This design was run with a modified .lib file in place of the original IHP SG13G2 PDK's. Gate delays, capacitances and power were changed (see the excerpt below), so these are not the results of the original IHP SG13G2. The PDK's .lef, .gds and wire RC files are unchanged.

File: config.mk
export PLATFORM = ihp-sg13g2
export DESIGN_NAME = branch_hazard_ctrl_flat
export DESIGN_NICKNAME = d
export VERILOG_FILES = /design/src/rtl/branch_hazard_ctrl_if.sv /design/src/rtl/branch_hazard_ctrl.sv /design/src/flat_wrapper.sv
export SDC_FILE = /design/constraint.sdc
export NUM_CORES = 1
export LEC_CHECK = 0
export BUFFER_PORTS_ARGS = -buffer_cell sg13g2_buf_4
export CORE_AREA = 22 22 85 88
export CTS_BUF_LIST = sg13g2_buf_2 sg13g2_buf_4 sg13g2_buf_8
export DETAILED_ROUTE_END_ITERATION = 8
export DIE_AREA = 0 0 107 110
export LIB_FILES = /design/modified/sg13g2_stdcell_typ_1p20V_25C.lib
export PLACE_DENSITY = 0.59
export SETUP_SLACK_MARGIN = 0.05
export SYNTH_ARGS = -nofsm -noshare
export SYNTH_HDL_FRONTEND = slang
export SYNTH_SLANG_ARGS = --single-unit
File: constraint.sdc
create_clock -name i_clk -period 5.2 [get_ports i_clk]
set_clock_uncertainty 0.05 [all_clocks]
set_input_delay 1.56 -clock i_clk [delete_from_list [all_inputs] [get_ports i_clk]]
set_output_delay 1.56 -clock i_clk [all_outputs]
set_load 0.1 [all_outputs]
File: src/rtl/branch_hazard_ctrl_if.sv
// Bundle between the ID stage and the branch hazard sequencer.
// Counter ports exist only when BRANCH_PERF_CNT_EN is defined.
interface branch_hazard_ctrl_if #(
  parameter int CNT_W = 32
);
  logic       i_ID_Branch;
  logic       i_ID_UsesRt;
  logic [4:0] i_Rs;
  logic [4:0] i_Rt;
  logic       i_IDEX_RegWrite;
  logic       i_IDEX_MemRead;
  logic [4:0] i_IDEX_RegisterRD;
  logic       i_EXMEM_RegWrite;
  logic       i_EXMEM_MemRead;
  logic [4:0] i_EXMEM_RegisterRD;
  logic       i_BranchTaken;
  logic       o_Stall;
  logic       o_Resolve;
  logic       o_PCSrc;
  logic       o_Flush_IFID;
  logic [1:0] o_dbg_state;
`ifdef BRANCH_PERF_CNT_EN
  logic [CNT_W-1:0] o_BranchCnt;
  logic [CNT_W-1:0] o_TakenCnt;
  logic [CNT_W-1:0] o_StallCnt;
`endif

  modport master (
    output i_ID_Branch, i_ID_UsesRt, i_Rs, i_Rt,
    output i_IDEX_RegWrite, i_IDEX_MemRead, i_IDEX_RegisterRD,
    output i_EXMEM_RegWrite, i_EXMEM_MemRead, i_EXMEM_RegisterRD,
    output i_BranchTaken,
    input  o_Stall, o_Resolve, o_PCSrc, o_Flush_IFID, o_dbg_state
`ifdef BRANCH_PERF_CNT_EN
    , input o_BranchCnt, o_TakenCnt, o_StallCnt
`endif
  );

  modport slave (
    input  i_ID_Branch, i_ID_UsesRt, i_Rs, i_Rt,
    input  i_IDEX_RegWrite, i_IDEX_MemRead, i_IDEX_RegisterRD,
    input  i_EXMEM_RegWrite, i_EXMEM_MemRead, i_EXMEM_RegisterRD,
    input  i_BranchTaken,
    output o_Stall, o_Resolve, o_PCSrc, o_Flush_IFID, o_dbg_state
`ifdef BRANCH_PERF_CNT_EN
    , output o_BranchCnt, o_TakenCnt, o_StallCnt
`endif
  );
endinterface

File: src/rtl/branch_hazard_ctrl.sv
// ID-stage branch hazard sequencer: stalls until branch operands are forwardable, then resolves.
// Optional performance counters enabled by defining BRANCH_PERF_CNT_EN.
module branch_hazard_ctrl #(
  parameter int LOAD_STALLS = 2,
  parameter int ALU_STALLS  = 0,
  parameter int CNT_W       = 32
) (
  input  logic                 i_clk,
  input  logic                 i_reset,
  branch_hazard_ctrl_if.slave  bus
);

  typedef enum logic [1:0] {
    S_IDLE    = 2'd0,
    S_STALL   = 2'd1,
    S_RESOLVE = 2'd2
  } state_t;

  localparam logic [1:0] C_LOAD_IDEX  = 2'(LOAD_STALLS);
  localparam logic [1:0] C_LOAD_EXMEM = 2'(LOAD_STALLS - 1);
  localparam logic [1:0] C_ALU_IDEX   = 2'(ALU_STALLS);

  state_t     r_state;
  logic [1:0] r_cnt;

  logic       w_idex_match;
  logic       w_exmem_match;
  logic [1:0] w_n_idex;
  logic [1:0] w_n_exmem;
  logic [1:0] w_n;
  logic       w_start;
  logic       w_stall;
  logic       w_resolve;
  logic       w_pcsrc;

  // $0 is hardwired to zero, so a writer targeting it never blocks a branch.
  function automatic logic f_match(
    input logic [4:0] r,
    input logic [4:0] rs,
    input logic [4:0] rt,
    input logic       uses_rt
  );
    return (r != 5'd0) && ((r == rs) || (uses_rt && (r == rt)));
  endfunction

  assign w_idex_match  = f_match(bus.i_IDEX_RegisterRD, bus.i_Rs, bus.i_Rt, bus.i_ID_UsesRt);
  assign w_exmem_match = f_match(bus.i_EXMEM_RegisterRD, bus.i_Rs, bus.i_Rt, bus.i_ID_UsesRt);

  always_comb begin
    w_n_idex = 2'd0;
    if (bus.i_IDEX_RegWrite && w_idex_match) begin
      w_n_idex = bus.i_IDEX_MemRead ? C_LOAD_IDEX : C_ALU_IDEX;
    end
  end

  always_comb begin
    w_n_exmem = 2'd0;
    if (bus.i_EXMEM_MemRead && bus.i_EXMEM_RegWrite && w_exmem_match) begin
      w_n_exmem = C_LOAD_EXMEM;
    end
  end

  assign w_n     = (w_n_idex > w_n_exmem) ? w_n_idex : w_n_exmem;
  assign w_start = (r_state == S_IDLE) && bus.i_ID_Branch;

  // Outputs are Mealy so a hazard-free branch resolves in the cycle it appears.
  assign w_stall   = !i_reset && ((w_start && (w_n != 2'd0)) || (r_state == S_STALL));
  assign w_resolve = !i_reset && ((w_start && (w_n == 2'd0)) || (r_state == S_RESOLVE));
  assign w_pcsrc   = w_resolve && bus.i_BranchTaken;

  always_ff @(posedge i_clk) begin
    if (i_reset) begin
      r_state <= S_IDLE;
      r_cnt   <= 2'd0;
    end else begin
      case (r_state)
        S_IDLE: begin
          if (bus.i_ID_Branch && (w_n != 2'd0)) begin
            r_cnt   <= w_n - 2'd1;
            r_state <= (w_n > 2'd1) ? S_STALL : S_RESOLVE;
          end
        end
        S_STALL: begin
          r_cnt <= r_cnt - 2'd1;
          if (r_cnt == 2'd1) begin
            r_state <= S_RESOLVE;
          end
        end
        S_RESOLVE: begin
          r_state <= S_IDLE;
        end
        default: begin
          r_state <= S_IDLE;
        end
      endcase
    end
  end

  assign bus.o_Stall      = w_stall;
  assign bus.o_Resolve    = w_resolve;
  assign bus.o_PCSrc      = w_pcsrc;
  assign bus.o_Flush_IFID = w_pcsrc;
  assign bus.o_dbg_state  = r_state;

`ifdef BRANCH_PERF_CNT_EN
  logic [CNT_W-1:0] r_branch_cnt;
  logic [CNT_W-1:0] r_taken_cnt;
  logic [CNT_W-1:0] r_stall_cnt;

  // Saturating counters: they stick at all-ones rather than wrapping.
  always_ff @(posedge i_clk) begin
    if (i_reset) begin
      r_branch_cnt <= '0;
      r_taken_cnt  <= '0;
      r_stall_cnt  <= '0;
    end else begin
      if (w_resolve && (r_branch_cnt != '1)) r_branch_cnt <= r_branch_cnt + 1'b1;
      if (w_pcsrc && (r_taken_cnt != '1))    r_taken_cnt  <= r_taken_cnt + 1'b1;
      if (w_stall && (r_stall_cnt != '1))    r_stall_cnt  <= r_stall_cnt + 1'b1;
    end
  end

  assign bus.o_BranchCnt = r_branch_cnt;
  assign bus.o_TakenCnt  = r_taken_cnt;
  assign bus.o_StallCnt  = r_stall_cnt;
`endif

endmodule

File: src/flat_wrapper.sv
// flat-port wrapper written by rule: the top's interface ports become plain ports
module branch_hazard_ctrl_flat 
#(
  parameter int LOAD_STALLS = 2,
  parameter int ALU_STALLS  = 0,
  parameter int CNT_W       = 32
)
  (i_clk, i_reset, bus_i_ID_Branch, bus_i_ID_UsesRt, bus_i_Rs, bus_i_Rt, bus_i_IDEX_RegWrite, bus_i_IDEX_MemRead, bus_i_IDEX_RegisterRD, bus_i_EXMEM_RegWrite, bus_i_EXMEM_MemRead, bus_i_EXMEM_RegisterRD, bus_i_BranchTaken, bus_o_Stall, bus_o_Resolve, bus_o_PCSrc, bus_o_Flush_IFID, bus_o_dbg_state);
  branch_hazard_ctrl_if #(.CNT_W(CNT_W)) bus_i ();
  input  logic i_clk;
  input  logic i_reset;
  input wire logic [$bits(bus_i.i_ID_Branch)-1:0] bus_i_ID_Branch;
  input wire logic [$bits(bus_i.i_ID_UsesRt)-1:0] bus_i_ID_UsesRt;
  input wire logic [$bits(bus_i.i_Rs)-1:0] bus_i_Rs;
  input wire logic [$bits(bus_i.i_Rt)-1:0] bus_i_Rt;
  input wire logic [$bits(bus_i.i_IDEX_RegWrite)-1:0] bus_i_IDEX_RegWrite;
  input wire logic [$bits(bus_i.i_IDEX_MemRead)-1:0] bus_i_IDEX_MemRead;
  input wire logic [$bits(bus_i.i_IDEX_RegisterRD)-1:0] bus_i_IDEX_RegisterRD;
  input wire logic [$bits(bus_i.i_EXMEM_RegWrite)-1:0] bus_i_EXMEM_RegWrite;
  input wire logic [$bits(bus_i.i_EXMEM_MemRead)-1:0] bus_i_EXMEM_MemRead;
  input wire logic [$bits(bus_i.i_EXMEM_RegisterRD)-1:0] bus_i_EXMEM_RegisterRD;
  input wire logic [$bits(bus_i.i_BranchTaken)-1:0] bus_i_BranchTaken;
  output wire logic [$bits(bus_i.o_Stall)-1:0] bus_o_Stall;
  output wire logic [$bits(bus_i.o_Resolve)-1:0] bus_o_Resolve;
  output wire logic [$bits(bus_i.o_PCSrc)-1:0] bus_o_PCSrc;
  output wire logic [$bits(bus_i.o_Flush_IFID)-1:0] bus_o_Flush_IFID;
  output wire logic [$bits(bus_i.o_dbg_state)-1:0] bus_o_dbg_state;
  assign bus_i.i_ID_Branch = bus_i_ID_Branch;
  assign bus_i.i_ID_UsesRt = bus_i_ID_UsesRt;
  assign bus_i.i_Rs = bus_i_Rs;
  assign bus_i.i_Rt = bus_i_Rt;
  assign bus_i.i_IDEX_RegWrite = bus_i_IDEX_RegWrite;
  assign bus_i.i_IDEX_MemRead = bus_i_IDEX_MemRead;
  assign bus_i.i_IDEX_RegisterRD = bus_i_IDEX_RegisterRD;
  assign bus_i.i_EXMEM_RegWrite = bus_i_EXMEM_RegWrite;
  assign bus_i.i_EXMEM_MemRead = bus_i_EXMEM_MemRead;
  assign bus_i.i_EXMEM_RegisterRD = bus_i_EXMEM_RegisterRD;
  assign bus_i.i_BranchTaken = bus_i_BranchTaken;
  assign bus_o_Stall = bus_i.o_Stall;
  assign bus_o_Resolve = bus_i.o_Resolve;
  assign bus_o_PCSrc = bus_i.o_PCSrc;
  assign bus_o_Flush_IFID = bus_i.o_Flush_IFID;
  assign bus_o_dbg_state = bus_i.o_dbg_state;
  branch_hazard_ctrl #(.LOAD_STALLS(LOAD_STALLS), .ALU_STALLS(ALU_STALLS), .CNT_W(CNT_W)) u_core (.i_clk(i_clk), .i_reset(i_reset), .bus(bus_i));
endmodule
File: ihp-sg13g2_excerpts/config.mk
# From ihp-sg13g2/config.mk (excerpt)
# The design's config.mk overrides what is set with ?=.
export DONT_USE_CELLS += \
sg13g2_lgcp_1 \
sg13g2_sighold \
sg13g2_slgcp_1 \
sg13g2_dfrbp_2
export CORE_MARGIN ?= 17.5
export PLACE_DENSITY ?= 0.65
export MIN_ROUTING_LAYER    ?= Metal2
export MAX_ROUTING_LAYER    ?= Metal5
File: ihp-sg13g2_excerpts/tech.lef
# From ihp-sg13g2/lef/sg13g2_tech.lef (excerpt)
LAYER Metal2
  TYPE ROUTING ;
  DIRECTION VERTICAL ;
  PITCH 0.48 ;
  WIDTH 0.20 ;
END Metal2
LAYER Metal3
  TYPE ROUTING ;
  DIRECTION HORIZONTAL ;
  PITCH 0.42 ;
  WIDTH 0.20 ;
END Metal3
LAYER Metal4
  TYPE ROUTING ;
  DIRECTION VERTICAL ;
  PITCH 0.48 ;
  WIDTH 0.20 ;
END Metal4
LAYER Metal5
  TYPE ROUTING ;
  DIRECTION HORIZONTAL ;
  PITCH 0.42 ;
  WIDTH 0.20 ;
END Metal5
# From ihp-sg13g2/lef/sg13g2_stdcell.lef (excerpt)
SITE CoreSite
  CLASS CORE ;
  SIZE 0.48 BY 3.78 ;
END CoreSite
File: ihp-sg13g2_excerpts/setRC.tcl
# From ihp-sg13g2/setRC.tcl (excerpt)
# Resistance in kohm and capacitance in pF, per um of wire. Final timing uses extracted values instead.
set_layer_rc -layer Metal2 -resistance 2.53519E-03 -capacitance 1.69121E-04
set_layer_rc -layer Metal3 -resistance 1.54329E-03 -capacitance 1.82832E-04
set_layer_rc -layer Metal4 -resistance 6.31424E-04 -capacitance 1.66454E-04
set_layer_rc -layer Metal5 -resistance 6.84051E-04 -capacitance 8.57431E-05
set_wire_rc -signal -resistance 2.07259E-03 -capacitance 1.73072E-04
set_wire_rc -clock -resistance 2.48603E-03 -capacitance 1.44812E-04
File: ihp-sg13g2_excerpts/modified/cells.lib
/* modified .lib (not the original values) */
/* An excerpt, not the whole library; the values are the modified ones that the flow read. It holds,
   for a selection of cell families, the type with the most instances after synthesis of run 1. It
   also covers part of the worst setup path after layout of run 1. Delay tables are given for some
   arcs of that path, cut to the rows and columns near its slews and loads. Where several tables fit
   an arc's edges, the slowest sets its delay; tables that set no delay on this path are left out.
   Further tables are examples, with their first few index points only. Everything else is left out.
   */
/* /design/modified/sg13g2_stdcell_typ_1p20V_25C.lib (modified) */
library (sg13g2_stdcell_typ_1p20V_25C) {
  delay_model : table_lookup;
  capacitive_load_unit (1,pf);
  leakage_power_unit : "1pW";
  time_unit : "1ns";
  voltage_unit : "1V";
  input_threshold_pct_fall : 50;
  input_threshold_pct_rise : 50;
  nom_voltage : 1.2;
  output_threshold_pct_fall : 50;
  output_threshold_pct_rise : 50;
  slew_lower_threshold_pct_fall : 20;
  slew_lower_threshold_pct_rise : 20;
  slew_upper_threshold_pct_fall : 80;
  slew_upper_threshold_pct_rise : 80;
  power_lut_template (POWER_7x7ds1) {
    variable_1 : input_transition_time;
    variable_2 : total_output_net_capacitance;
  }
  lu_table_template (TIMING_DELAY_7x7ds1) {
    variable_1 : input_net_transition;
    variable_2 : total_output_net_capacitance;
  }
  power_lut_template (passive_POWER_7x1ds1) {
    variable_1 : input_transition_time;
  }
  cell (sg13g2_a21oi_2) {
    area : 14.5152;
    cell_leakage_power : 315.945;
    pin (Y) {
      direction : "output";
      function : "!((A1*A2)+B1)";
      timing () {
        related_pin : "A2";
        timing_sense : negative_unate;
        timing_type : combinational;
        cell_rise (TIMING_DELAY_7x7ds1) {
          index_1 ("0.0186, 0.0966, 0.174");
          index_2 ("0.001, 0.0468");
          values ( \
            "0.0520153, 0.189437", \
            "0.0801196, 0.223233", \
            "0.0964258, 0.251625" \
          );
        }
      }
    }
    pin (A1) {
      direction : "input";
      capacitance : 0.00430165;
      rise_capacitance : 0.004261;
      fall_capacitance : 0.00434229;
    }
    pin (A2) {
      direction : "input";
      capacitance : 0.00449941;
      rise_capacitance : 0.00456681;
      fall_capacitance : 0.00443201;
    }
    pin (B1) {
      direction : "input";
      capacitance : 0.00417368;
      rise_capacitance : 0.00427842;
      fall_capacitance : 0.00406893;
    }
  }
  cell (sg13g2_and3_1) {
    area : 12.7008;
    cell_leakage_power : 222.926;
    pin (X) {
      direction : "output";
      function : "(A*B*C)";
      timing () {
        related_pin : "A";
        timing_sense : positive_unate;
        timing_type : combinational;
        cell_rise (TIMING_DELAY_7x7ds1) {
          index_1 ("0.0186, 0.0966");
          index_2 ("0.001, 0.0234, 0.039");
          values ( \
            "0.0854054, 0.157233, 0.198997", \
            "0.115615, 0.187927, 0.229966" \
          );
        }
      }
    }
    pin (A) {
      direction : "input";
      capacitance : 0.0019525;
      rise_capacitance : 0.00194702;
      fall_capacitance : 0.00195798;
    }
    pin (B) {
      direction : "input";
      capacitance : 0.0019361;
      rise_capacitance : 0.00196853;
      fall_capacitance : 0.00190366;
    }
    pin (C) {
      direction : "input";
      capacitance : 0.00194231;
      rise_capacitance : 0.00198399;
      fall_capacitance : 0.00190063;
    }
  }
  cell (sg13g2_buf_1) {
    area : 7.2576;
    cell_leakage_power : 183.126;
    pin (X) {
      direction : "output";
      function : "A";
    }
    pin (A) {
      direction : "input";
      capacitance : 0.00162964;
      rise_capacitance : 0.00165077;
      fall_capacitance : 0.00160852;
    }
  }
  cell (sg13g2_buf_4) {
    area : 14.5152;
    pin (X) {
      direction : "output";
      function : "A";
      timing () {
        related_pin : "A";
        timing_sense : positive_unate;
        timing_type : combinational;
        cell_rise (TIMING_DELAY_7x7ds1) {
          index_1 ("0.0186, 0.0966");
          index_2 ("0.0936, 0.156");
          values ( \
            "0.124501, 0.16192", \
            "0.160951, 0.198175" \
          );
        }
        cell_fall (TIMING_DELAY_7x7ds1) {
          index_1 ("0.0186, 0.0966");
          index_2 ("0.001, 0.0936");
          values ( \
            "0.0530779, 0.107649", \
            "0.0848683, 0.140297" \
          );
        }
      }
    }
    pin (A) {
      direction : "input";
      capacitance : 0.00266555;
      rise_capacitance : 0.00277862;
      fall_capacitance : 0.00255248;
    }
  }
  cell (sg13g2_dfrbpq_1) {
    area : 48.9888;
    cell_leakage_power : 1163.98;
    pin (Q) {
      direction : "output";
      function : "IQ";
      timing () {
        related_pin : "CLK";
        timing_sense : non_unate;
        timing_type : rising_edge;
        cell_rise (TIMING_DELAY_7x7ds1) {
          index_1 ("0.0186, 0.0966, 0.174");
          index_2 ("0.001, 0.0234, 0.039");
          values ( \
            "0.121923, 0.172814, 0.2066", \
            "0.151229, 0.202568, 0.236445", \
            "0.171251, 0.222495, 0.256363" \
          );
        }
      }
    }
    pin (CLK) {
      direction : "input";
      capacitance : 0.0026312;
      rise_capacitance : 0.00282088;
      fall_capacitance : 0.00240989;
      internal_power () {
        rise_power (passive_POWER_7x1ds1) {
          index_1 ("0.0186, 0.0966");
          values ( \
            "0.0111573, 0.0107671" \
          );
        }
      }
    }
    pin (D) {
      direction : "input";
      capacitance : 0.00134864;
      rise_capacitance : 0.00133905;
      fall_capacitance : 0.00135823;
    }
    pin (RESET_B) {
      direction : "input";
      capacitance : 0.00483233;
      rise_capacitance : 0.00484176;
      fall_capacitance : 0.00482446;
    }
    ff (IQ,IQN) {
      clear : "RESET_B'";
      clocked_on : "CLK";
      next_state : "D";
    }
  }
  cell (sg13g2_inv_1) {
    area : 5.4432;
    cell_leakage_power : 89.4645;
    pin (Y) {
      direction : "output";
      function : "!(A)";
      timing () {
        related_pin : "A";
        timing_sense : negative_unate;
        timing_type : combinational;
        cell_rise (TIMING_DELAY_7x7ds1) {
          index_1 ("0.0186, 0.0966, 0.174");
          index_2 ("0.001, 0.0234, 0.039");
          values ( \
            "0.0277623, 0.114611, 0.172985", \
            "0.0537751, 0.171962, 0.232662", \
            "0.0667701, 0.217391, 0.28517" \
          );
        }
      }
    }
    pin (A) {
      direction : "input";
      capacitance : 0.00197854;
      rise_capacitance : 0.00201425;
      fall_capacitance : 0.00194284;
    }
  }
  cell (sg13g2_nand2b_1) {
    area : 9.072;
    cell_leakage_power : 227.654;
    pin (Y) {
      direction : "output";
      function : "!(!A_N*B)";
    }
    pin (A_N) {
      direction : "input";
      capacitance : 0.00230945;
      rise_capacitance : 0.00234026;
      fall_capacitance : 0.00227863;
    }
    pin (B) {
      direction : "input";
      capacitance : 0.00311613;
      rise_capacitance : 0.00323802;
      fall_capacitance : 0.00299425;
    }
  }
  cell (sg13g2_nand3_1) {
    area : 9.072;
    pin (Y) {
      direction : "output";
      function : "!(A*B*C)";
      timing () {
        related_pin : "B";
        timing_sense : negative_unate;
        timing_type : combinational;
        cell_fall (TIMING_DELAY_7x7ds1) {
          index_1 ("0.0966, 0.174, 0.3294");
          index_2 ("0.001, 0.0234, 0.039");
          values ( \
            "0.0777149, 0.218604, 0.310204", \
            "0.0945082, 0.249519, 0.342719", \
            "0.117151, 0.302356, 0.402793" \
          );
        }
      }
    }
    pin (A) {
      direction : "input";
      capacitance : 0.00296616;
      rise_capacitance : 0.00300321;
      fall_capacitance : 0.00292911;
    }
    pin (B) {
      direction : "input";
      capacitance : 0.00309977;
      rise_capacitance : 0.00320836;
      fall_capacitance : 0.00299119;
    }
    pin (C) {
      direction : "input";
      capacitance : 0.00306855;
      rise_capacitance : 0.00319326;
      fall_capacitance : 0.00294383;
    }
  }
  cell (sg13g2_nor3_1) {
    area : 9.072;
    cell_leakage_power : 179.709;
    pin (Y) {
      direction : "output";
      function : "!(A+B+C)";
      internal_power () {
        related_pin : "C";
        rise_power (POWER_7x7ds1) {
          index_1 ("0.0186, 0.0966, 0.174");
          index_2 ("0.001, 0.0234");
          values ( \
            "0.00360544, 0.00400204", \
            "0.00344159, 0.00374165", \
            "0.00358453, 0.00367397" \
          );
        }
      }
    }
    pin (A) {
      direction : "input";
      capacitance : 0.00295076;
      rise_capacitance : 0.00291073;
      fall_capacitance : 0.00299078;
    }
    pin (B) {
      direction : "input";
      capacitance : 0.00296181;
      rise_capacitance : 0.0029524;
      fall_capacitance : 0.00297124;
    }
    pin (C) {
      direction : "input";
      capacitance : 0.00284078;
      rise_capacitance : 0.00291666;
      fall_capacitance : 0.00276491;
    }
  }
  cell (sg13g2_nor4_2) {
    area : 21.7728;
    pin (Y) {
      direction : "output";
      function : "!(A+B+C+D)";
      timing () {
        related_pin : "A";
        timing_sense : negative_unate;
        timing_type : combinational;
        cell_rise (TIMING_DELAY_7x7ds1) {
          index_1 ("0.0186, 0.0966");
          index_2 ("0.001, 0.0468");
          values ( \
            "0.150125, 0.521254", \
            "0.184491, 0.556362" \
          );
        }
      }
    }
    pin (A) {
      direction : "input";
      capacitance : 0.0056437;
      rise_capacitance : 0.0055785;
      fall_capacitance : 0.00570889;
    }
    pin (B) {
      direction : "input";
      capacitance : 0.00560282;
      rise_capacitance : 0.00558581;
      fall_capacitance : 0.00561981;
    }
    pin (C) {
      direction : "input";
      capacitance : 0.00555862;
      rise_capacitance : 0.00558615;
      fall_capacitance : 0.00553109;
    }
    pin (D) {
      direction : "input";
      capacitance : 0.00542329;
      rise_capacitance : 0.00560431;
      fall_capacitance : 0.00524227;
    }
  }
  cell (sg13g2_o21ai_1) {
    area : 9.072;
    cell_leakage_power : 339.395;
    pin (Y) {
      direction : "output";
      function : "!((A1+A2)*B1)";
      timing () {
        related_pin : "A1";
        timing_sense : negative_unate;
        timing_type : combinational;
        cell_rise (TIMING_DELAY_7x7ds1) {
          index_1 ("0.0186, 0.0966");
          index_2 ("0.001, 0.0234");
          values ( \
            "0.0534732, 0.178902", \
            "0.0762786, 0.204826" \
          );
        }
      }
    }
    pin (A1) {
      direction : "input";
      capacitance : 0.00313554;
      rise_capacitance : 0.00322169;
      fall_capacitance : 0.0030494;
    }
    pin (A2) {
      direction : "input";
      capacitance : 0.00310676;
      rise_capacitance : 0.00328061;
      fall_capacitance : 0.0029329;
    }
    pin (B1) {
      direction : "input";
      capacitance : 0.00298496;
      rise_capacitance : 0.00306865;
      fall_capacitance : 0.00290127;
    }
  }
  cell (sg13g2_tiehi) {
    area : 7.2576;
    cell_leakage_power : 143.423;
    pin (L_HI) {
      direction : "output";
      function : "1";
    }
  }
  cell (sg13g2_xor2_1) {
    area : 14.5152;
    cell_leakage_power : 360.393;
    pin (X) {
      direction : "output";
      function : "(A^B)";
      timing () {
        related_pin : "A";
        timing_sense : positive_unate;
        timing_type : combinational;
        when : "!B";
        cell_fall (TIMING_DELAY_7x7ds1) {
          index_1 ("0.0186, 0.0966");
          index_2 ("0.001, 0.0234");
          values ( \
            "0.0806443, 0.137255", \
            "0.107255, 0.164799" \
          );
        }
      }
      internal_power () {
        related_pin : "B";
        rise_power (POWER_7x7ds1) {
          index_1 ("0.0186, 0.0966");
          index_2 ("0.001, 0.0234, 0.039");
          values ( \
            "0.0103902, 0.00977795, 0.00946144", \
            "0.00937122, 0.00929005, 0.00908555" \
          );
        }
      }
    }
    pin (A) {
      direction : "input";
      capacitance : 0.0042515;
      rise_capacitance : 0.0043021;
      fall_capacitance : 0.00420089;
    }
    pin (B) {
      direction : "input";
      capacitance : 0.00380035;
      rise_capacitance : 0.00386041;
      fall_capacitance : 0.00374029;
    }
  }
}
The following results are with the modified .lib, not the original.
# Yosys cells after proc, flatten, opt, wreduce, memory -nomap -nowiden
# Cells that the tools add are included.
dict set report totals {
  output_inout_bits 6
  inputBits 29
  word_cells 52
  reg_bits 4
}
dict set report classes {
  n_reduce_logical 27
  n_addsub 2
  n_eq_ne 9
  magnitude_cmp 2
  n_mux 10
}
# op count
set op_table {}
lappend op_table {{equality test 5 bit} 4}
lappend op_table {{logical AND 1 bit} 14}
lappend op_table {{two-way mux 2 bit} 7}
lappend op_table {{nonzero test 5 bit} 2}
lappend op_table {{case mux 2 bit (2 select lines)} 2}
lappend op_table {{equality test 2 x 1 -> 1 bit, second input constant} 2}
lappend op_table {{zero test 2 bit} 2}
lappend op_table {{logical OR 1 bit} 4}
lappend op_table {{!= test 2 bit, second input constant} 2}
lappend op_table {{AND reduction 2 bit} 2}
lappend op_table {{nonzero test 2 bit} 2}
lappend op_table {{subtractor 2 x 1 -> 2 bit, second input constant} 2}
lappend op_table {{equality test 2 bit, second input constant} 1}
lappend op_table {{> comparator 2 x 1 -> 1 bit} 1}
lappend op_table {{> comparator 2 x 1 -> 1 bit, second input constant} 1}
lappend op_table {{zero test 1 bit} 1}
lappend op_table {{two-way mux 1 bit} 1}

# Logic depth before layout (Yosys ltp)
# Gate-level depths: netlist of run 1.
dict set report depth {
  ltp_word 13
  ltp_mapped 7
  ltp_nobuf 6
}

# Worst setup path before layout of run 1
# OpenSTA, ideal clock, no wires.
dict set report synth_path {
  path_type {input-to-output}
  from {in bus_i_IDEX_RegisterRD[0]}
  to {out bus_o_PCSrc}
  arrival_ps 3082
  n_path_buf 1
  setup_slack_ps 508
  required_time_ps 3590
  stages 7
  path_cell_list {nor4_1 -> nand2b_1 -> nand3_1 -> a21oi_2 -> nand2b_1 -> o21ai_1 -> buf_1}
}
dict set report synth_between {
  elab_chain_len 13
  word_cells_on_any_way 15
}
# element line_no
set synth_rtl {}
lappend synth_rtl {{from (decl)} flat_wrapper.sv:18} ;# input wire logic [$bits(bus_i.i_IDEX_RegisterRD)-1:0] bus_i_IDEX_RegisterRD;
lappend synth_rtl {{equality test 5 bit} branch_hazard_ctrl.sv:43} ;# return (r != 5'd0) && ((r == rs) || (uses_rt && (r == rt)));
lappend synth_rtl {{logical AND 1 bit} branch_hazard_ctrl.sv:43}
lappend synth_rtl {{logical OR 1 bit} branch_hazard_ctrl.sv:43}
lappend synth_rtl {{logical AND 1 bit (*)} branch_hazard_ctrl.sv:43}
lappend synth_rtl {{logical AND 1 bit (*)} branch_hazard_ctrl.sv:51} ;# if (bus.i_IDEX_RegWrite && w_idex_match) begin
lappend synth_rtl {{two-way mux 2 bit (*)} branch_hazard_ctrl.sv:51}
lappend synth_rtl {{> comparator 2 x 1 -> 1 bit} branch_hazard_ctrl.sv:63} ;# assign w_n = (w_n_idex > w_n_exmem) ? w_n_idex : w_n_exmem;
lappend synth_rtl {{two-way mux 2 bit (*)} branch_hazard_ctrl.sv:63}
lappend synth_rtl {{zero test 2 bit (*)} branch_hazard_ctrl.sv:68} ;# assign w_resolve = !i_reset && ((w_start && (w_n == 2'd0)) || (r_state == S_RESOLVE));
lappend synth_rtl {{logical AND 1 bit (*)} branch_hazard_ctrl.sv:68}
lappend synth_rtl {{logical OR 1 bit (*)} branch_hazard_ctrl.sv:68}
lappend synth_rtl {{logical AND 1 bit (*)} branch_hazard_ctrl.sv:68}
lappend synth_rtl {{logical AND 1 bit (*)} branch_hazard_ctrl.sv:69} ;# assign w_pcsrc = w_resolve && bus.i_BranchTaken;
lappend synth_rtl {{to (decl)} flat_wrapper.sv:25} ;# output wire logic [$bits(bus_i.o_PCSrc)-1:0] bus_o_PCSrc;
# Every way passes the cells marked *; elsewhere a longest branch is shown, timed or not.

# Worst setup path in the final report of run 1
dict set report layout_path {
  from {in bus_i_IDEX_RegisterRD[2]}
  to {out bus_o_Stall}
}
dict set report layout_between {
  elab_chain_len 12
  word_cells_on_any_way 14
}
# element line_no
set layout_rtl {}
lappend layout_rtl {{equality test 5 bit} branch_hazard_ctrl.sv:43}
lappend layout_rtl {{logical AND 1 bit} branch_hazard_ctrl.sv:43}
lappend layout_rtl {{logical OR 1 bit} branch_hazard_ctrl.sv:43}
lappend layout_rtl {{logical AND 1 bit (*)} branch_hazard_ctrl.sv:43}
lappend layout_rtl {{logical AND 1 bit (*)} branch_hazard_ctrl.sv:51}
lappend layout_rtl {{two-way mux 2 bit (*)} branch_hazard_ctrl.sv:51}
lappend layout_rtl {{> comparator 2 x 1 -> 1 bit} branch_hazard_ctrl.sv:63}
lappend layout_rtl {{two-way mux 2 bit (*)} branch_hazard_ctrl.sv:63}
lappend layout_rtl {{nonzero test 2 bit (*)} branch_hazard_ctrl.sv:67} ;# assign w_stall = !i_reset && ((w_start && (w_n != 2'd0)) || (r_state == S_STALL));
lappend layout_rtl {{logical AND 1 bit (*)} branch_hazard_ctrl.sv:67}
lappend layout_rtl {{logical OR 1 bit (*)} branch_hazard_ctrl.sv:67}
lappend layout_rtl {{logical AND 1 bit (*)} branch_hazard_ctrl.sv:67}
lappend layout_rtl {{to (decl)} flat_wrapper.sv:23} ;# output wire logic [$bits(bus_i.o_Stall)-1:0] bus_o_Stall;
# Marked as above.

# Use of the excerpt's cells after synthesis of run 1
# cell count total_area_um2
set synth_cells_by_type {}
lappend synth_cells_by_type {xor2_1 13 188.7}
lappend synth_cells_by_type {nor3_1 7 63.5}
lappend synth_cells_by_type {nand2b_1 6 54.4}
lappend synth_cells_by_type {nand3_1 6 54.4}
lappend synth_cells_by_type {dfrbpq_1 4 196.0}
lappend synth_cells_by_type {o21ai_1 4 36.3}
lappend synth_cells_by_type {nor4_2 2 43.5}
lappend synth_cells_by_type {a21oi_2 2 29.0}
lappend synth_cells_by_type {buf_1 2 14.5}
lappend synth_cells_by_type {and3_1 1 12.7}
lappend synth_cells_by_type {tiehi 1 7.3}
lappend synth_cells_by_type {inv_1 1 5.4}
lappend synth_cells_by_type {{types not in the excerpt (10)} 30 310.2}
lappend synth_cells_by_type {total 79 1016.0}

# Slew, load and delay along the final worst setup path of run 1
# With extracted wires. A load is pins plus wire; the timer also models wire resistance, so a delay can differ from the table's value at that load.
dict set report layout_launch {
  path_type {input-to-output}
  port_arrival_ns 1.5600
}
# cell pins edges input_wire_delay_ns input_transition_ns output_load_pF cell_delay_ns out_arrival_ns
set layout_arcs {}
lappend layout_arcs {buf_4 A->X fall->fall 0.0001 0.0001 0.0134 0.0528 1.6129}
lappend layout_arcs {xor2_1 A->X fall->fall 0.0002 0.0206 0.0083 0.0998 1.7129}
lappend layout_arcs {nor4_2 A->Y fall->rise 0.0001 0.0610 0.0048 0.1994 1.9123}
lappend layout_arcs {nand3_1 B->Y rise->fall 0.0000 0.1414 0.0055 0.1172 2.0296}
lappend layout_arcs {a21oi_2 A2->Y fall->rise 0.0000 0.0787 0.0227 0.1407 2.1703}
lappend layout_arcs {nand2b_1 A_N->Y rise->rise 0.0004 0.1225 0.0174 0.1382 2.3088}
lappend layout_arcs {a21o_1 A1->X rise->rise 0.0002 0.0895 0.0046 0.1270 2.4361}
lappend layout_arcs {buf_4 A->X rise->rise 0.0000 0.0354 0.1023 0.1366 2.5727}
dict set report layout_path_end {
  arrival_ns 2.5743
  required_time_ns 3.5900
  setup_slack_ns 1.0157
}

The following results are with the modified .lib, not the original.
==> metrics.yaml, run 1 <==
die:
  placement_rows: 17
  top_level_ports: 35
  die_area_um2: 11800
  start_util: 0.251
  die-height_um: 110
  dieWidth_um: 107
  tap-cell-count: 0
  floorplan.core_area_um2: 4040
yosys:
  average_cell_area_after_synthesis_um2: 12.9
  yosys.cell_count.top_type: "sg13g2_xor2_1"
  netlist_top_cells_area: "sg13g2_dfrbpq_1 (19%), sg13g2_xor2_1 (19%), sg13g2_xnor2_1 (10%)"
  synth_seq_area_share: 0.193
  number_of_instances_in_the_synthesized_netlist: 79
  synth_cell_types: 22
  postSynth.topFlopCell: "sg13g2_dfrbpq_1"
  synth_commonest_cells: "sg13g2_xor2_1 (13), sg13g2_nor3_1 (7), sg13g2_xnor2_1 (7)"
  mappedNetlistArea_um2: 1020
  area_leader_netlist: "sg13g2_dfrbpq_1"
  number_of_warning_messages_in_the_yosys_log: 1
  synth_largest_type_area_fraction: 0.193
  ys_ff_latch: 4
setup_path:
  slowest_stage: "sg13g2_nor4_2"
  setup.worst_path.end_class: "primary output"
  series_of_cell_instances_along_the_critical_path: "buf_4, xor2_1, nor4_2, nand3_1, a21oi_2, nand2b_1, a21o_1, buf_4"
  setup.worst_path.class: "in -> out"
  path_max_fanout: 5
  worst_path_largest_cell_delay_ps: 200
  worst_path_most_repeated_cell: "sg13g2_buf_4"
  critPathRequiredTime_ps: 3590
  crit_path_start_kind: "primary input"
  signal_arrival_time_at_the_worst_endpoint_ps: 2570
timing:
  final.setup.tns_ps: 0
  finalCriticalPeriod_ps: 4180
  timing.final.crit_share: 0.805
  setup_viol: 0
  final-max-slew-violation-count: 0
  hold_viol_final: 0
  highest_clock_rate_ghz: 0.239
  whs_ps: 240
  relSlewSlack: 0.893
  timing_worst_slew_pin_value_ps: 269
  grt_setup_unrepaired: "false"
  max_fanout_violation_count: 0
placed_design:
  place_hpwl_mm: 2.65
  post-place-cells: 115
  finalWeightedCongestion: 0.592
  io_buffer_count: 34
grt:
  grt_pass1_wl_mm: 4.62
  grt_max_degree: 9
  initial_antenna_violation_count: 0
  globalRouteTotalUtil: 0.0365
  grt_pass1_vias: 698
  overflow: 0
finish:
  final_cell_count_no_fill: 118
  seq_area_um2: 196
  fraction_of_final_layout_cells_sized_beyond_drive_strength_1: 0.347
  antenna_cells: 0
  utilization: 0.384
  fillCellCount: 276
  areaGrowthSynthToFinish_pct: 52.7
  final_nets: 149
  multi_input_area_um2: 793
drt:
  routed_via_density: 5.34
  num_vias: 630
  wl_per_cell_um: 25.2
  dr.first_iter.drc_count: 25
  remaining_drc_errors: 0
  drt-total-wl_mm: 2.97
  metal4RoutedLength_um: 11
  detail_route.wirelength.metal2_mm: 1.46
  initial_drt_pass_iterations: 4
  top_layer: "Metal4"
  metal3_wire_length_mm: 1.50
  drtAntennaViolNets: 0
job:
  timing.max_cap.violations: 0
clock_network:
  postCtsSetupRepairBufs: 0
  postCtsResizedCells: 0
  htreeDepth: 1
  root_buffer: "sg13g2_buf_2"
  cts-buffers-inserted: 3
  clock_latency_of_the_later_clocked_register_in_the_worst_skew_pair_ps: 110
  cts_tree: "done"
  clockBufferDepth: 2
  worst_setup_hold_path_clk_slew_ps: 20
  numClockSinks: 4
  holdBufCountCts: 0
run_status:
  run_status: "finished clean"
power:
  power.density_nw_per_um2: 70.0
  ir_drop_v: 0.000229
  report.power.total_w: 0.000109
  total_leakage_power_nw: 387
min_path:
  hold_path.class: "reg -> reg"
==> logic make-up (layout without fill, tap and decap cells) <==
| logic type | count (synthesis) | in the layout | share of synthesized area |
|---|---|---|---|
| xor+xnor | 20 | 20 | 0.286 |
| compound gates | 10 | 10 | 0.109 |
| buf+inv | 3 | 39 | 0.0196 |
| simple gates | 41 | 41 | 0.386 |
| other cells | 1 | 4 | 0.00714 |
| flops | 4 | 4 | 0.193 |
==> path summary, 6_finish.rpt <==
kind,from,endpoint,slack (ps),depth (start not counted)
max,bus_i_IDEX_RegisterRD[2],bus_o_Stall,1020,8
min,u_core.r_cnt[1],u_core.r_cnt[1],240,2
max reg2reg,u_core.bus.o_dbg_state[1],u_core.r_cnt[1],4300,4
min reg2reg,u_core.r_cnt[1],u_core.r_cnt[1],240,2
==> worst max-delay path: cells and delay by family <==
| family | cells | cell delay [ps] |
|---|---|---|
| AO/OA/AOI/OAI | 2 | 270 |
| XOR/XNOR | 1 | 100 |
| buffers and inverters | 2 | 190 |
| AND/OR/NAND/NOR | 3 | 460 |
==> area by class of cell <==
class,instances,area share
inverters,1,0.00351
multi-input cells,71,0.511
repair buffers,35,0.323
tie cells,4,0.0187
flip-flops and latches,4,0.126
clock buffers,3,0.0175
==> sequential cells by signal, indices dropped and copies added, names as in the netlist <==
signal                  cells
u_core.bus.o_dbg_state      2
u_core.r_cnt                2
==> report_power, final <==
part           switching [W]  internal (W)   total, W
clock             0.00000635     0.0000168  0.0000235
combinational      0.0000155     0.0000264  0.0000420
sequential       0.000000340     0.0000427  0.0000431
total              0.0000222     0.0000860   0.000109
==> cells in the final DEF, fill, tap and decap left out, drive strengths merged <==
cell	instances
buf	38
xor2	13
nor3	7
xnor2	7
nand3	6
nand2b	6
nor2	6
nor4	6
nand2	5
o21ai	4
dfrbpq	4
tiehi	4
a21oi	3
a21o	2
nor2b	2
and3	1
inv	1
and2	1
nand3b	1
a22oi	1
==> stage by stage <==
step	worst slack, ps	area [um^2]
6_report	1020	1550
5_1_grt	941	1550
4_1_cts	1010	1550
3_5_place_dp	1010	1520
3_3_place_gp	1050	1520
2_1_floorplan	508	1040
==> routing by layer <==
metal,GRT usage,vias to the layer above
Metal4,0,0
Metal5,0,-
Metal1,-,352
Metal3,0.0650,4
Metal2,0.0825,274
Power figures use the tool's default switching activity.
==> run 2: changes to the inputs <==
clock period = 4 ns   (was 5.2 ns; I/O delays follow)
The following results are with the modified .lib, not the original.
==> run 2 against run 1 <==
Sequential cell count is the same. Largest cell class unchanged. Hold slack gained 8.9 ps. Critical path depth did not move. Combinational power up 30%. Clock power is 34% higher. Core utilization unchanged. Register-to-register slack got worse by 1200 ps.
==> metrics.yaml, run 2 (same netlist as run 1, synthesis figures left out) <==
run_status:
  run_status: "finished clean"
timing:
  whs_ps: 249
  relSlewSlack: 0.892
  highest_clock_rate_ghz: 0.292
  final.setup.tns_ps: 0
  finalCriticalPeriod_ps: 3430
  timing.final.crit_share: 0.856
  hold_viol_final: 0
  timing_worst_slew_pin_value_ps: 270
  grt_setup_unrepaired: "false"
  setup_viol: 0
  final-max-slew-violation-count: 0
  max_fanout_violation_count: 0
drt:
  wl_per_cell_um: 25.4
  drtAntennaViolNets: 0
  drt-total-wl_mm: 3.00
  dr.first_iter.drc_count: 22
  initial_drt_pass_iterations: 4
  routed_via_density: 5.32
  num_vias: 628
  remaining_drc_errors: 0
grt:
  initial_antenna_violation_count: 0
  grt_pass1_vias: 697
  grt_max_degree: 9
  globalRouteTotalUtil: 0.0359
  overflow: 0
  grt_pass1_wl_mm: 4.50
job:
  timing.max_cap.violations: 0
finish:
  fraction_of_final_layout_cells_sized_beyond_drive_strength_1: 0.347
  utilization: 0.384
  final_nets: 149
  multi_input_area_um2: 793
  fillCellCount: 270
  areaGrowthSynthToFinish_pct: 52.7
  final_cell_count_no_fill: 118
  most_common_cell_after_layout_fill_and_taps_aside: "sg13g2_buf_4"
  seq_area_um2: 196
  most-common-layout-cells: "sg13g2_buf_4 (34), sg13g2_xor2_1 (13), sg13g2_nor3_1 (7), sg13g2_xnor2_1 (7)"
  antenna_cells: 0
min_path:
  hp-start: "u_core.r_cnt[1]"
  min_path_cells: 2
  hold_path_end: "u_core.r_cnt[1]"
  hold_path.class: "reg -> reg"
setup_path:
  worst_path_largest_cell_delay_ps: 190
  slowest_stage: "sg13g2_nor4_2"
  setup.worst_path.class: "in -> out"
  path_max_fanout: 5
  critPathRequiredTime_ps: 2750
  setup.worst_path.end_class: "primary output"
  signal_arrival_time_at_the_worst_endpoint_ps: 2180
  cp_num_buf_inv: 2
  worst_reg2reg_startpoint: "u_core.bus.o_dbg_state[1]"
  crit_path_start_kind: "primary input"
  worst_path_most_repeated_cell: "sg13g2_buf_4"
  series_of_cell_instances_along_the_critical_path: "buf_4, xor2_1, nor4_2, nand3_1, a21oi_2, nand2b_1, a21o_1, buf_4"
  critPathTopFamily: "simple AND/OR/NAND/NOR gates"
  r2r_setup_slack_ps: 3110
  r2r_end: "u_core.r_cnt[1]"
  ff2ff_path_depth: 4
placed_design:
  post-place-cells: 115
  io_buffer_count: 34
  finalWeightedCongestion: 0.587
  place_hpwl_mm: 2.66
clock_network:
  numClockSinks: 4
  postCtsSetupRepairBufs: 0
  root_buffer: "sg13g2_buf_2"
  holdBufCountCts: 0
  clockBufferDepth: 2
  postCtsResizedCells: 0
  worst_setup_hold_path_clk_slew_ps: 30
  htreeDepth: 1
  cts_tree: "done"
  cts-buffers-inserted: 3
  clock_latency_of_the_later_clocked_register_in_the_worst_skew_pair_ps: 110
die:
  floorplan.core_area_um2: 4040
  start_util: 0.251
  die-height_um: 110
  dieWidth_um: 107
  die_area_um2: 11800
  tap-cell-count: 0
  top_level_ports: 35
  placement_rows: 17
power:
  power.density_nw_per_um2: 91.6
  ir_drop_v: 0.000231
  total_leakage_power_nw: 391
==> run 2: report_power, final <==
part | switching [W] | internal [W]
Combinational | 0.0000201 | 0.0000344
Clock | 0.00000930 | 0.0000219
Sequential | 0.000000423 | 0.0000555
==> run 2: through the flow <==
stage / power, W / worst slack [ps] / area [um^2]
2_1_floorplan: 0.0000810 / 112 / 1040
3_3_place_gp: 0.000110 / 577 / 1520
3_5_place_dp: 0.000111 / 565 / 1520
4_1_cts: 0.000143 / 560 / 1550
5_1_grt: 0.000148 / 474 / 1550
6_report: 0.000142 / 574 / 1550
==> run 2: final cells by class <==
class,instances,area share
flip-flops and latches,4,0.126
clock buffers,3,0.0175
repair buffers,35,0.323
multi-input cells,71,0.511
inverters,1,0.00351
tie cells,4,0.0187
==> run 2: worst reg2reg max path, stage by stage, from the launching register on <==
cell and delay (ps):
sg13g2_dfrbpq_1 180, sg13g2_nand2b_1 190, sg13g2_nor4_1 210, sg13g2_nor3_1 120
sg13g2_o21ai_1 50
==> run 2: how the worst max path moves through the flow <==
stage / from / end / slack, ps / depth (start not counted)
final: bus_i_IDEX_RegisterRD[2] / bus_o_Stall / 570 / 8
after CTS: bus_i_IDEX_RegisterRD[2] / bus_o_Stall / 560 / 8
after global routing: bus_i_Rs[2] / bus_o_Stall / 470 / 8
after global placement: bus_i_IDEX_RegisterRD[2] / bus_o_Stall / 580 / 8
after floorplan: bus_i_IDEX_RegisterRD[0] / bus_o_PCSrc / 110 / 7
after detailed placement: bus_i_IDEX_RegisterRD[2] / bus_o_Stall / 560 / 8
==> run 2: layer usage <==
layer,vias up,track usage,wire [um]
Metal1,352,-,-
Metal2,259,0.0862,1520
Metal3,15,0.0602,1430
Metal4,2,0,47
Metal5,-,0,5
